### src/rtl/h14tx_tmds_lane_encoder.sv
// h14tx_tmds_lane_encoder
// Multi-lane HDMI 1.4 TMDS channel encoder. Per lane it produces 10-bit symbols for video
// (transition-minimised, DC-balanced), control, TERC4 data island and both guard bands.
// Two-stage pipeline: stage 1 registers inputs plus the transition-minimised word and its
// ones/zeros counts, stage 2 selects the symbol and updates that lane's running disparity.
// Optional feature macro: H14TX_TMDS_TERC4_EN. When undefined, the TERC4 table and aux path
// are removed, ISLAND/ISLAND_GB encode the ctrl inputs and i_aux is ignored.

module h14tx_tmds_lane_encoder #(
    parameter int unsigned LANES  = 3,
    parameter int unsigned DISP_W = 5
) (
    input  logic                      clk,
    input  logic                      rst_n,
    input  logic                      i_enable,
    input  logic [2:0]                i_mode,
    input  logic [8*LANES-1:0]        i_video,
    input  logic [2*LANES-1:0]        i_ctrl,
    input  logic [4*LANES-1:0]        i_aux,
    output logic [10*LANES-1:0]       o_symbol,
    output logic [DISP_W*LANES-1:0]   o_disparity
);

    localparam logic [2:0] MODE_CTRL      = 3'd0;
    localparam logic [2:0] MODE_VIDEO     = 3'd1;
    localparam logic [2:0] MODE_ISLAND    = 3'd2;
    localparam logic [2:0] MODE_VIDEO_GB  = 3'd3;
    localparam logic [2:0] MODE_ISLAND_GB = 3'd4;

    localparam logic [9:0] SYM_GB_EVEN = 10'b1011001100;
    localparam logic [9:0] SYM_GB_ODD  = 10'b0100110011;

    // Control-period symbols, indexed by {D1, D0}.
    function automatic logic [9:0] ctrl_sym(input logic [1:0] c);
        logic [9:0] q;
        q = 10'b1101010100;
        unique case (c)
            2'b00: q = 10'b1101010100;
            2'b01: q = 10'b0010101011;
            2'b10: q = 10'b0101010100;
            2'b11: q = 10'b1010101011;
        endcase
        return q;
    endfunction

`ifdef H14TX_TMDS_TERC4_EN
    // TERC4 data-island symbols, indexed by the aux nibble.
    function automatic logic [9:0] terc4_sym(input logic [3:0] d);
        logic [9:0] q;
        q = 10'b1010011100;
        unique case (d)
            4'h0: q = 10'b1010011100;
            4'h1: q = 10'b1001100011;
            4'h2: q = 10'b1011100100;
            4'h3: q = 10'b1011100010;
            4'h4: q = 10'b0101110001;
            4'h5: q = 10'b0100011110;
            4'h6: q = 10'b0110001110;
            4'h7: q = 10'b0100111100;
            4'h8: q = 10'b1011001100;
            4'h9: q = 10'b0100111001;
            4'hA: q = 10'b0110011100;
            4'hB: q = 10'b1011000110;
            4'hC: q = 10'b1010001110;
            4'hD: q = 10'b1001110001;
            4'hE: q = 10'b0101100011;
            4'hF: q = 10'b1011000011;
        endcase
        return q;
    endfunction
`else
    logic w_unused_aux;
    assign w_unused_aux = ^i_aux;
`endif

    // Stage-1 state shared by all lanes: a flushed or reset stage encodes nothing.
    logic       r_valid;
    logic [2:0] r_mode;

    // Stage 1 shared control: capture period, flush on enable low.
    always_ff @(posedge clk or negedge rst_n) begin
        if (!rst_n) begin
            r_valid <= 1'b0;
            r_mode  <= MODE_CTRL;
        end else if (!i_enable) begin
            r_valid <= 1'b0;
            r_mode  <= MODE_CTRL;
        end else begin
            r_valid <= 1'b1;
            r_mode  <= i_mode;
        end
    end

    for (genvar g = 0; g < LANES; g++) begin : g_lane
        localparam logic [9:0] SYM_GB_VIDEO = ((g % 2) == 0) ? SYM_GB_EVEN : SYM_GB_ODD;
        localparam bit         IS_LANE0     = (g == 0);

        logic [7:0] w_video;
        logic [3:0] w_pop;
        logic       w_use_xnor;
        logic [8:0] w_ir;
        logic [4:0] w_n1;
        logic [4:0] w_n0;

        logic [8:0] r_ir;
        logic [4:0] r_n1;
        logic [4:0] r_n0;
        logic [1:0] r_ctrl;
`ifdef H14TX_TMDS_TERC4_EN
        logic [3:0] r_aux;
`endif

        logic [DISP_W-1:0] w_n1x;
        logic [DISP_W-1:0] w_n0x;
        logic [DISP_W-1:0] w_two;
        logic              w_disp_pos;
        logic              w_disp_neg;
        logic [9:0]        w_sym_d;
        logic [DISP_W-1:0] w_disp_d;

        logic [9:0]        r_sym;
        logic [DISP_W-1:0] r_disp;

        assign w_video = i_video[8*g +: 8];

        // Stage 1 combinational: transition-minimised word and its ones/zeros counts.
        always_comb begin
            w_pop = '0;
            for (int i = 0; i < 8; i++) begin
                w_pop = w_pop + {3'b000, w_video[i]};
            end
            // Tie-break on bit 0 when the byte is exactly half ones.
            w_use_xnor = (w_pop > 4'd4) || ((w_pop == 4'd4) && !w_video[0]);
            w_ir       = '0;
            w_ir[0]    = w_video[0];
            for (int i = 1; i < 8; i++) begin
                w_ir[i] = w_use_xnor ? ~(w_ir[i-1] ^ w_video[i]) : (w_ir[i-1] ^ w_video[i]);
            end
            w_ir[8] = ~w_use_xnor;
            w_n1    = '0;
            for (int i = 0; i < 8; i++) begin
                w_n1 = w_n1 + {4'b0000, w_ir[i]};
            end
            w_n0 = 5'd8 - w_n1;
        end

        // Stage 1 per-lane registers; cleared by reset and by a flush.
        always_ff @(posedge clk or negedge rst_n) begin
            if (!rst_n) begin
                r_ir   <= '0;
                r_n1   <= '0;
                r_n0   <= '0;
                r_ctrl <= '0;
`ifdef H14TX_TMDS_TERC4_EN
                r_aux  <= '0;
`endif
            end else if (!i_enable) begin
                r_ir   <= '0;
                r_n1   <= '0;
                r_n0   <= '0;
                r_ctrl <= '0;
`ifdef H14TX_TMDS_TERC4_EN
                r_aux  <= '0;
`endif
            end else begin
                r_ir   <= w_ir;
                r_n1   <= w_n1;
                r_n0   <= w_n0;
                r_ctrl <= i_ctrl[2*g +: 2];
`ifdef H14TX_TMDS_TERC4_EN
                r_aux  <= i_aux[4*g +: 4];
`endif
            end
        end

        assign w_n1x      = DISP_W'(r_n1);
        assign w_n0x      = DISP_W'(r_n0);
        assign w_two      = {{(DISP_W-2){1'b0}}, 2'b10};
        assign w_disp_neg = r_disp[DISP_W-1];
        assign w_disp_pos = !r_disp[DISP_W-1] && (r_disp != '0);

        // Stage 2 combinational: symbol select and two's-complement disparity update.
        always_comb begin
            w_sym_d  = '0;
            w_disp_d = '0;
            if (r_valid) begin
                case (r_mode)
                    MODE_VIDEO: begin
                        if ((r_disp == '0) || (r_n1 == r_n0)) begin
                            w_sym_d  = {~r_ir[8], r_ir[8], r_ir[8] ? r_ir[7:0] : ~r_ir[7:0]};
                            w_disp_d = r_ir[8] ? (r_disp + w_n1x - w_n0x)
                                               : (r_disp + w_n0x - w_n1x);
                        end else if ((w_disp_pos && (r_n1 > r_n0)) ||
                                     (w_disp_neg && (r_n1 < r_n0))) begin
                            w_sym_d  = {1'b1, r_ir[8], ~r_ir[7:0]};
                            w_disp_d = r_disp + w_n0x - w_n1x + (r_ir[8] ? w_two : '0);
                        end else begin
                            w_sym_d  = {1'b0, r_ir[8], r_ir[7:0]};
                            w_disp_d = r_disp + w_n1x - w_n0x - (r_ir[8] ? '0 : w_two);
                        end
                    end
                    MODE_VIDEO_GB: w_sym_d = SYM_GB_VIDEO;
`ifdef H14TX_TMDS_TERC4_EN
                    MODE_ISLAND:    w_sym_d = terc4_sym(r_aux);
                    MODE_ISLAND_GB: w_sym_d = IS_LANE0 ? terc4_sym(r_aux) : SYM_GB_ODD;
`endif
                    // CTRL, reserved codes and (without TERC4) the island periods.
                    default:       w_sym_d = ctrl_sym(r_ctrl);
                endcase
            end
        end

        // Stage 2 registers: symbol and running disparity, cleared on reset or flush.
        always_ff @(posedge clk or negedge rst_n) begin
            if (!rst_n) begin
                r_sym  <= '0;
                r_disp <= '0;
            end else if (!i_enable) begin
                r_sym  <= '0;
                r_disp <= '0;
            end else begin
                r_sym  <= w_sym_d;
                r_disp <= w_disp_d;
            end
        end

        assign o_symbol[10*g +: 10]            = r_sym;
        assign o_disparity[DISP_W*g +: DISP_W] = r_disp;
    end

endmodule

### config.mk
export PLATFORM = asap7
export DESIGN_NAME = h14tx_tmds_lane_encoder
export DESIGN_NICKNAME = d
export VERILOG_FILES = /design/src/rtl/h14tx_tmds_lane_encoder.sv
export SDC_FILE = /design/constraint.sdc
export NUM_CORES = 1
export LEC_CHECK = 0
export BUFFER_PORTS_ARGS = -buffer_cell BUFx2_ASAP7_75t_R
export CAP_MARGIN = 20
export CORE_ASPECT_RATIO = 1.1
export CORE_MARGIN = 1.5
export CORE_UTILIZATION = 60
export CORNER = TC
export DETAILED_ROUTE_END_ITERATION = 6
export GPL_TIMING_DRIVEN = 0
export PLACE_DENSITY = 0.81
export SLEW_MARGIN = 15
export SYNTH_ARGS = -nofsm -noshare
export SYNTH_HDL_FRONTEND = slang
export SYNTH_SLANG_ARGS = --single-unit
### constraint.sdc
# times in ps, capacitances in fF
create_clock -name clk -period 1040 [get_ports clk]
set_clock_uncertainty 5 [all_clocks]
set_input_delay 104 -clock clk [delete_from_list [all_inputs] [get_ports clk]]
set_output_delay 104 -clock clk [all_outputs]
set_load 2 [all_outputs]
==> results of run 1 <==
[kinds of logic after synthesis]
kind of cell | share of synthesized area, %
other | 0.0387
and+or+nand+nor | 20.1
AOI/OAI and AO/OA | 16.0
xor gates and xnor gates | 14.3
buffers and inverters | 7.47
adders and majority gates | 8.48
DFF | 33.5
[cell type report]
class,count,area (um2)
multi-input cells,541,66.6
fillers,1009,55.2
repair buffers,80,6.34
flip-flops and latches,100,37.9
clock buffers,9,0.919
tie cells,100,4.37
inverters,135,5.90
well taps,104,3.03
plain buffers,33,2.54
clock inverters,7,0.627
[registers in the layout, summed over array words and instances (netlist names)]
signal / cells
g_lane.r_disp: 15
g_lane.r_ir: 27
r_valid: 1
g_lane.r_n1: 9
r_mode: 3
g_lane.r_sym: 30
g_lane.r_n0: 9
g_lane.r_ctrl: 6
[power groups by stage]
stage | clock network (mW) | registers [mW] | logic (mW)
floorplan | 0 | 0.122 | 0.577
global placement | 0 | 0.124 | 0.620
detailed placement | 0 | 0.125 | 0.630
CTS | 0.0600 | 0.122 | 0.630
global route | 0.0634 | 0.123 | 0.659
finish | 0.0600 | 0.122 | 0.630
[worst max-delay path: stages]
cell and delay [ps]:
BUFx2 26, FAx1 69, FAx1 119, MAJx2 50, MAJx2 31, OA21x2 23
OR3x1 43, INVx1 25, XNOR2x2 48, FAx1 70, INVx1 18, FAx1 71
AND2x2 41, FAx1 77, AND2x2 42, OR3x1 33, NOR3x1 15, OR4x1 18
[placed cells by master (no fill, tap or decap), drive strengths merged]
master	n
AND2	61
NOR2	27
AO221	8
OAI21	14
AOI221	1
AO31	3
OA31	7
XNOR2	75
FA	45
AND3	35
TIEHI	100
AOI22	2
AOI21	11
OR2	15
NAND2	33
OAI22	1
OR3	22
INV	142
AO21	31
OA211	29
AND4	30
NAND3	2
AOI211	9
XOR2	25
OA21	23
AO32	5
OA22	1
DFFASRHQN	100
AND5	5
BUF	122
AO22	3
OR4	10
NOR3	5
MAJ	3
[routing by layer]
layer / part of all wire (%) / wire, um / track usage, % / vias to the layer above
M3: 53 / 1080 / 19.2 / 442
M6: 0 / 0 / 0 / 0
M5: 2.9 / 59 / 2.57 / 2
M7: 0 / 0 / 0 / -
M4: 9.1 / 186 / 1.56 / 47
M2: 35 / 724 / 20.1 / 4210
M1: - / - / - / 2825
[path summary, 6_finish.rpt]
path,from,end
min reg2reg,g_lane[1].r_disp[0]$_DFF_PN0_,g_lane[1].r_disp[0]$_DFF_PN0_
min in group asynchronous,rst_n,g_lane[1].r_n1[3]$_DFF_PN0_
min,i_enable,r_valid$_DFF_PN0_
max,i_video[9],g_lane[1].r_n0[2]$_DFF_PN0_
max reg2reg,g_lane[2].r_n0[1]$_DFF_PN0_,g_lane[2].r_disp[4]$_DFF_PN0_
max in group asynchronous,rst_n,g_lane[0].r_ir[1]$_DFF_PN0_
==> out/results.ini, run 1 <==
[placed_design]
placed_cells=1093
hpwl_um=1710
pre_cts_slack_ps=85.6
placed_area_um2=127
io_buffer_count=78
gp_congestion=0.560

[global_route]
grt_pass1_wl_um=3290
grt_max_degree=41
gr-total-overflow=0
grt_pass1_vias=6916
grt_use_total_pct=8.95

[timing]
layout_min_cycle_time_ps=885
tns_ps=0
fmax_ghz=1.13
slew_viol_final=0
setup_violations=0
worst_slew_pin_slew_ps=252
finalCritPeriodShare_pct=85.0
timing.hold.ws_ps=31.6
hold_viol_final=0
fin_ws_ps=155
rsz0062_at_grt=no
max_slew_margin_pct=21.3

[power_and_ir_drop]
power_frac_clock_pct=7.4
combPwrFrac_pct=77.6
seqPwrFrac_pct=15.0
p_int_mw=0.453
power.switching_mw=0.359
leakagePower_nw=85.3
p_per_area_mw_per_mm2=6330
vdd_drop_max_v=0.00198
power_mw=0.812
swShare_pct=44.2

[setup_path]
worstSetupPathType=primary input to flip-flop
crit_arrival_ps=929
worstPathRequired_ps=1084
worst-r2r-setup-slack_ps=436
crit_path_start_kind=primary input
reg2reg_depth=9
worstSetupEndpointType=flip-flop
cp_max_fo=6

[synth]
synth.top_cell.area_share_pct=33.5
ys_top_cells_by_area=DFFASRHQNx1, XNOR2x2, FAx1
yosys-top-cells-count=INVx1, DFFASRHQNx1, XNOR2x2, AND2x2, FAx1
synth_seq_cells=100
syn_inst=810
synth_top_cell_by_area=DFFASRHQNx1
yosysSeqAreaShare_pct=33.5
yosysUniqueCellTypes=41
synth.most_common_cell=INVx1
yosysWarnings=1
ys.flop_type=DFFASRHQNx1
synthArstFlopShare_pct=100
synth_area_um2=113
synth_area_per_cell_um2=0.140

[drt]
viasPerCell=6.79
wl_um=2050
routed-via-count=7526
drt_first_iter_violations=160
drcViolationCount=0
avgRoutedWirePerCell_um=1.85
dr.pass1.iters=4
antenna_left=0

[floorplanning]
die-area_um2=280
boundaryPins=93
core-area_um2=183
start_util_pct=61.6
die_x_um=16.1
rows=52
die-height_um=17.4

[clock_tree]
clkTransAtPathRegs_ps=30
postCtsSetupRepairBufs=0
hold_buffers=0
cts_buffers=9
cts_tree=done
clock-sinks=100
cts_root_buffer=BUFx4
worstSkewPairLatency_ps=69
clockBufferDepth=2
cts_resized=0
htreeDepth=3

[hold_path]
hp-class=primary input to flip-flop
hold_path_depth=1

[cells_and_area]
stdcell_count=1109
final_nets=1093
utilization_pct=69.9
n_antenna_cell=0
final_cell_area_um2=128
areaGrowthSynthToFinish_pct=13.5
layout-drive-gt1-share_pct=36.3

[job]
drv_cap=0

[run_status]
status=finished, final reports clean

Power figures use the tool's default switching activity.
==> run 2: changes to the inputs <==
--- a/config.mk
+++ b/config.mk
@@ -12,8 +12,9 @@
 export CORE_UTILIZATION = 60
 export CORNER = TC
 export DETAILED_ROUTE_END_ITERATION = 6
+export GPL_ROUTABILITY_DRIVEN = 0
 export GPL_TIMING_DRIVEN = 0
-export PLACE_DENSITY = 0.81
+export PLACE_DENSITY = 0.87
 export SLEW_MARGIN = 15
 export SYNTH_ARGS = -nofsm -noshare
 export SYNTH_HDL_FRONTEND = slang
==> run 2 against run 1 <==
Effect of this change:
- cell count about the same
- design area increased by 0.19%
- flip-flop and latch count unchanged
- register-to-register slack better by 4 ps
- sequential power about the same
- first-iteration DRC count shrank 7.5%
- hold slack improved by 0.061 ps
- worst setup slack got worse by 5.1 ps
- via count shrank 1.9%
- total power is 0.40% higher
- core utilization up 0.14 points
- largest cell class unchanged
- clock-buffer cell count increased by 3
==> out/results.ini, run 2 (synthesis gave the netlist of run 1 again) <==
[run_status]
status=finished, final reports clean

[clock_tree]
cts_root_buffer=BUFx4
cts_buffers=9
hold_buffers=0
clkTransAtPathRegs_ps=27
worstSkewPairLatency_ps=67
postCtsSetupRepairBufs=0
cts_tree=done
cts_resized=0
htreeDepth=3
clockBufferDepth=2
clock-sinks=100

[setup_path]
crit_path_start_kind=primary input
worstSetupEndpointType=flip-flop
worstSetupPathType=primary input to flip-flop
crit_start=i_video[8]
rr_startpoint=g_lane[1].r_n0[1]$_DFF_PN0_
worstPathRequired_ps=1083
crit_arrival_ps=933
cp_max_fo=6

[hold_path]
hp-class=primary input to flip-flop
worstHoldStart=i_enable

[cells_and_area]
n_antenna_cell=0
final_cell_area_um2=129
fillCellCount=905
areaGrowthSynthToFinish_pct=13.7
mostFrequentLayoutCell=INVx1
top_regs=g_lane.r_sym x30, g_lane.r_ir x27, g_lane.r_disp x15
final_nets=1095
largest_reg_flops=30
final_cell_mix=INVx1, BUFx2, DFFASRHQNx1, TIEHIx1, XNOR2x2
multi_input_area_um2=66.6
largest-register=g_lane.r_sym
seqCellArea_um2=37.9
layout-drive-gt1-share_pct=36.4

[power_and_ir_drop]
p_per_area_mw_per_mm2=6340
vdd_drop_max_v=0.00239
leakagePower_nw=85.6

[drt]
antenna_left=0
viasPerCell=6.65
dr.pass1.iters=4
wl_um=1990
routed-via-count=7386
avgRoutedWirePerCell_um=1.80
drcViolationCount=0
drt_first_iter_violations=148

[timing]
setup_violations=0
finalCritPeriodShare_pct=85.5
timing.hold.ws_ps=31.6
max_slew_margin_pct=25.7
fmax_ghz=1.12
tns_ps=0
rsz0062_at_grt=no
hold_viol_final=0
layout_min_cycle_time_ps=890
slew_viol_final=0
worst_slew_pin_slew_ps=238

[global_route]
grt_pass1_wl_um=3270
grt_max_degree=42
grt_use_total_pct=8.83
gr-total-overflow=0
grt_pass1_vias=6955

[floorplanning]
core-area_um2=183
boundaryPins=93
die_x_um=16.1
die-area_um2=280
start_util_pct=61.6
rows=52
die-height_um=17.4

[job]
drv_cap=0

[placed_design]
hpwl_um=1700
placed_area_um2=127
io_buffer_count=78

[run 2: routing by layer]
| metal | GRT usage, % | vias up | wire length, um |
|---|---|---|---|
| M4 | 1.54 | 48 | 186 |
| M7 | 0 | - | 0 |
| M3 | 19.1 | 427 | 1070 |
| M6 | 0 | 0 | 0 |
| M1 | - | 2826 | - |
| M5 | 2.79 | 0 | 65 |
| M2 | 19.4 | 4085 | 673 |
[run 2: cell type report]
| class | count | share of cell area, % |
|---|---|---|
| multi-input combinational | 541 | 51.8 |
| sequential | 100 | 29.5 |
| timing repair buffer | 82 | 5.07 |
| inverter | 135 | 4.59 |
| tie | 100 | 3.40 |
| tap | 104 | 2.36 |
| buffer | 33 | 1.97 |
| clock buffer | 12 | 1.07 |
| clock inverter | 3 | 0.193 |
[run 2: final timing paths]
kind                                            endpoint  cells past startpoint  slack (ps)
setup / recovery             g_lane[1].r_n0[2]$_DFF_PN0_                     18         150
hold / removal                         r_valid$_DFF_PN0_                      1          32
setup reg to reg           g_lane[1].r_disp[4]$_DFF_PN0_                     11         440
hold reg to reg            g_lane[1].r_disp[0]$_DFF_PN0_                      2          64
max in group asynchronous   g_lane[2].r_sym[9]$_DFF_PN0_                      3         881
min in group asynchronous  g_lane[1].r_disp[4]$_DFF_PN0_                      1          37
[run 2: critical path, cell delays in order]
cell	delay (ps)
BUFx2	26
FAx1	70
FAx1	117
MAJx2	51
MAJx2	32
OA21x2	24
OR3x1	44
INVx1	25
XNOR2x2	48
FAx1	71
INVx1	19
FAx1	74
AND2x2	42
FAx1	76
AND2x2	41
OR3x1	33
NOR3x1	15
OR4x1	18
[run 2: where the power goes]
part | internal, mW | switching, mW | total (mW)
clock network | 0.0251 | 0.0362 | 0.0614
logic | 0.332 | 0.300 | 0.632
registers | 0.104 | 0.0177 | 0.122
total | 0.461 | 0.354 | 0.815
[run 2: metrics by stage]
step	utilization [%]	power [mW]	std cells	worst slack [ps]
2_1_floorplan	-	0.698	909	206
3_3_place_gp	68.7	0.742	1091	105
3_5_place_dp	69.1	0.753	1093	76.8
4_1_cts	69.9	0.812	1108	147
5_1_grt	70.0	0.849	1110	120
6_report	70.0	0.815	1110	150
==> run 3: changes to the inputs <==
--- a/config.mk
+++ b/config.mk
@@ -5,12 +5,14 @@
 export SDC_FILE = /design/constraint.sdc
 export NUM_CORES = 1
 export LEC_CHECK = 0
+export ABC_AREA = 1
 export BUFFER_PORTS_ARGS = -buffer_cell BUFx2_ASAP7_75t_R
 export CAP_MARGIN = 20
 export CORE_ASPECT_RATIO = 1.1
 export CORE_MARGIN = 1.5
 export CORE_UTILIZATION = 60
 export CORNER = TC
+export CTS_BUF_LIST = BUFx4_ASAP7_75t_R
 export DETAILED_ROUTE_END_ITERATION = 6
 export GPL_ROUTABILITY_DRIVEN = 0
 export GPL_TIMING_DRIVEN = 0
==> run 3 against run 2 <==
Effect of this change:
- clock-buffer cell count down 2
- hold slack better by 0.14 ps
- clock power fell by 6.0%
- synthesized cell count grew 11%
- critical endpoint unchanged
==> out/results.ini, run 3 <==
[run_status]
status=finished, final reports clean

[clock_tree]
htreeDepth=3
cts_tree=done
cts_root_buffer=BUFx4
clock-sinks=100
hold_buffers=0
clkTransAtPathRegs_ps=29
postCtsSetupRepairBufs=0
clockBufferDepth=2
cts_resized=0
cts_buffers=9
worstSkewPairLatency_ps=67

[synth]
yosys-top-cells-count=INVx1, NOR2x1, DFFASRHQNx1, NAND2x1, AOI21x1
yosysUniqueCellTypes=34
syn_inst=897
synth_area_um2=118
yosysSeqAreaShare_pct=32.2
ys_top_cells_by_area=DFFASRHQNx1, XOR2x2, AOI21x1
synth_top_cell_by_area=DFFASRHQNx1
synth_seq_cells=100
synthArstFlopShare_pct=100
synth_area_per_cell_um2=0.131
synth.top_cell.area_share_pct=32.2
yosysWarnings=1
synth.most_common_cell=INVx1
ys.flop_type=DFFASRHQNx1

[cells_and_area]
seqCellArea_um2=37.9
n_antenna_cell=0
layout-drive-gt1-share_pct=24.4
top_regs=g_lane.r_sym x30, g_lane.r_ir x27, g_lane.r_disp x15
final_cell_mix=INVx1, NOR2x1, DFFASRHQNx1, TIEHIx1, BUFx2
multi_input_area_um2=70.3
mostFrequentLayoutCell=INVx1
final_nets=1177
largest_reg_flops=30
areaGrowthSynthToFinish_pct=12.8
fillCellCount=984
largest-register=g_lane.r_sym

[timing]
max_slew_margin_pct=36.1
fmax_ghz=1.20
rsz0062_at_grt=no
layout_min_cycle_time_ps=833
finalCritPeriodShare_pct=80.1
slew_viol_final=0
setup_violations=0
hold_viol_final=0
worst_slew_pin_slew_ps=204
fin_ws_ps=207
tns_ps=0

[power_and_ir_drop]
p_per_area_mw_per_mm2=5510
power.switching_mw=0.352
power_frac_clock_pct=7.9
leakagePower_nw=82.5
p_int_mw=0.379
combPwrFrac_pct=76.6
vdd_drop_max_v=0.00180
seqPwrFrac_pct=15.5
power_mw=0.731
swShare_pct=48.1

[floorplanning]
die_x_um=16.3
core-area_um2=190
start_util_pct=61.9
die-height_um=17.7
die-area_um2=289
rows=53
boundaryPins=93

[drt]
drt_first_iter_violations=131
viasPerCell=6.33
routed-via-count=7567
antenna_left=0
wl_um=1950
dr.pass1.iters=4
drcViolationCount=0
avgRoutedWirePerCell_um=1.63

[setup_path]
cpPeakStageDelay_ps=97
worst-r2r-setup-slack_ps=468
crit_family=adder cells
worstPathRequired_ps=1082
worstSetupPathType=primary input to flip-flop
path_buf_inv=5
cp_max_fo=5
worstSetupEndpointType=flip-flop
reg2reg_depth=9
crit_path_top_delay_cell=FAx1
cpMostUsedCell=FAx1
r2r-end=g_lane[2].r_disp[4]$_DFF_PN0_
rr_startpoint=g_lane[2].r_n0[1]$_DFF_PN0_
crit_arrival_ps=875
crit_path_start_kind=primary input
crit_chain=BUFx2, FAx1, FAx1, NAND2x1, NAND2x1, OAI21x1, NAND2x1, NOR2x1, XOR2x2, FAx1, INVx1, FAx1, INVx1, NOR2x1, FAx1, INVx1, NOR2x1, INVx1, OAI21x1, AOI21x1

[global_route]
grt_max_degree=40
grt_pass1_vias=7122
gr-total-overflow=0
grt_pass1_wl_um=3270
grt_use_total_pct=8.48

[job]
drv_cap=0

[hold_path]
hp-class=primary input to flip-flop
hold_path_depth=1
min_to=r_valid$_DFF_PN0_
worstHoldStart=i_enable

[placed_design]
hpwl_um=1690
io_buffer_count=75
pre_cts_slack_ps=128

[run 3: power by group through the flow]
stage	sequential [mW]	combinational (mW)	clock, mW
after floorplan	0.114	0.516	0
after global placement	0.116	0.551	0
after detailed placement	0.116	0.560	0
after CTS	0.113	0.561	0.0580
after global routing	0.114	0.587	0.0613
final	0.113	0.560	0.0577
[run 3: per-layer routing]
layer	wire, um	global-route usage [%]
M7	0	0
M2	688	19.4
M6	0	0
M3	1040	18.0
M5	41	1.97
M4	186	1.77
[run 3: logic make-up after synthesis]
logic type / count (synthesis) / share of synthesized area [%]
and+or+nand+nor: 269 / 20.8
AOI/OAI and AO/OA: 207 / 20.0
buffers and inverters: 193 / 7.95
DFF: 100 / 32.2
xor gates and xnor gates: 82 / 11.2
adders and majority gates: 45 / 7.81
other: 1 / 0.0372
[run 3: worst max path at each step]
stage,startpoint,to,cells after the start
after floorplan,i_video[17],g_lane[2].r_n0[2]$_DFF_PN0_,21
after global placement,i_video[8],g_lane[1].r_n0[2]$_DFF_PN0_,20
after detailed placement,i_video[8],g_lane[1].r_n0[2]$_DFF_PN0_,20
after CTS,i_video[8],g_lane[1].r_n0[2]$_DFF_PN0_,20
after global routing,i_video[8],g_lane[1].r_n0[2]$_DFF_PN0_,20
final,i_video[8],g_lane[1].r_n0[2]$_DFF_PN0_,20
[run 3: stage by stage]
stage / instance area, um2 / hold WS, ps / instances / utilization (%)
finish: 133 / 31.8 / 1195 / 69.8
detailed placement: 131 / 68.7 / 1179 / 69.0
CTS: 133 / 29.9 / 1195 / 69.8
floorplan: 122 / 62.9 / 996 / -
global route: 133 / 27.1 / 1195 / 69.8
global placement: 131 / 67.8 / 1177 / 68.7
[run 3: layout make-up]
cell class                      count  area share, %
Clock buffer                       10          0.769
Sequential cell                   100           28.6
Clock inverter                      6          0.374
Tap cell                          106           2.33
Multi-Input combinational cell    603           53.0
Tie cell                          100           3.30
Inverter                          172           5.70
Timing Repair Buffer               77           4.62
Buffer                             21           1.34
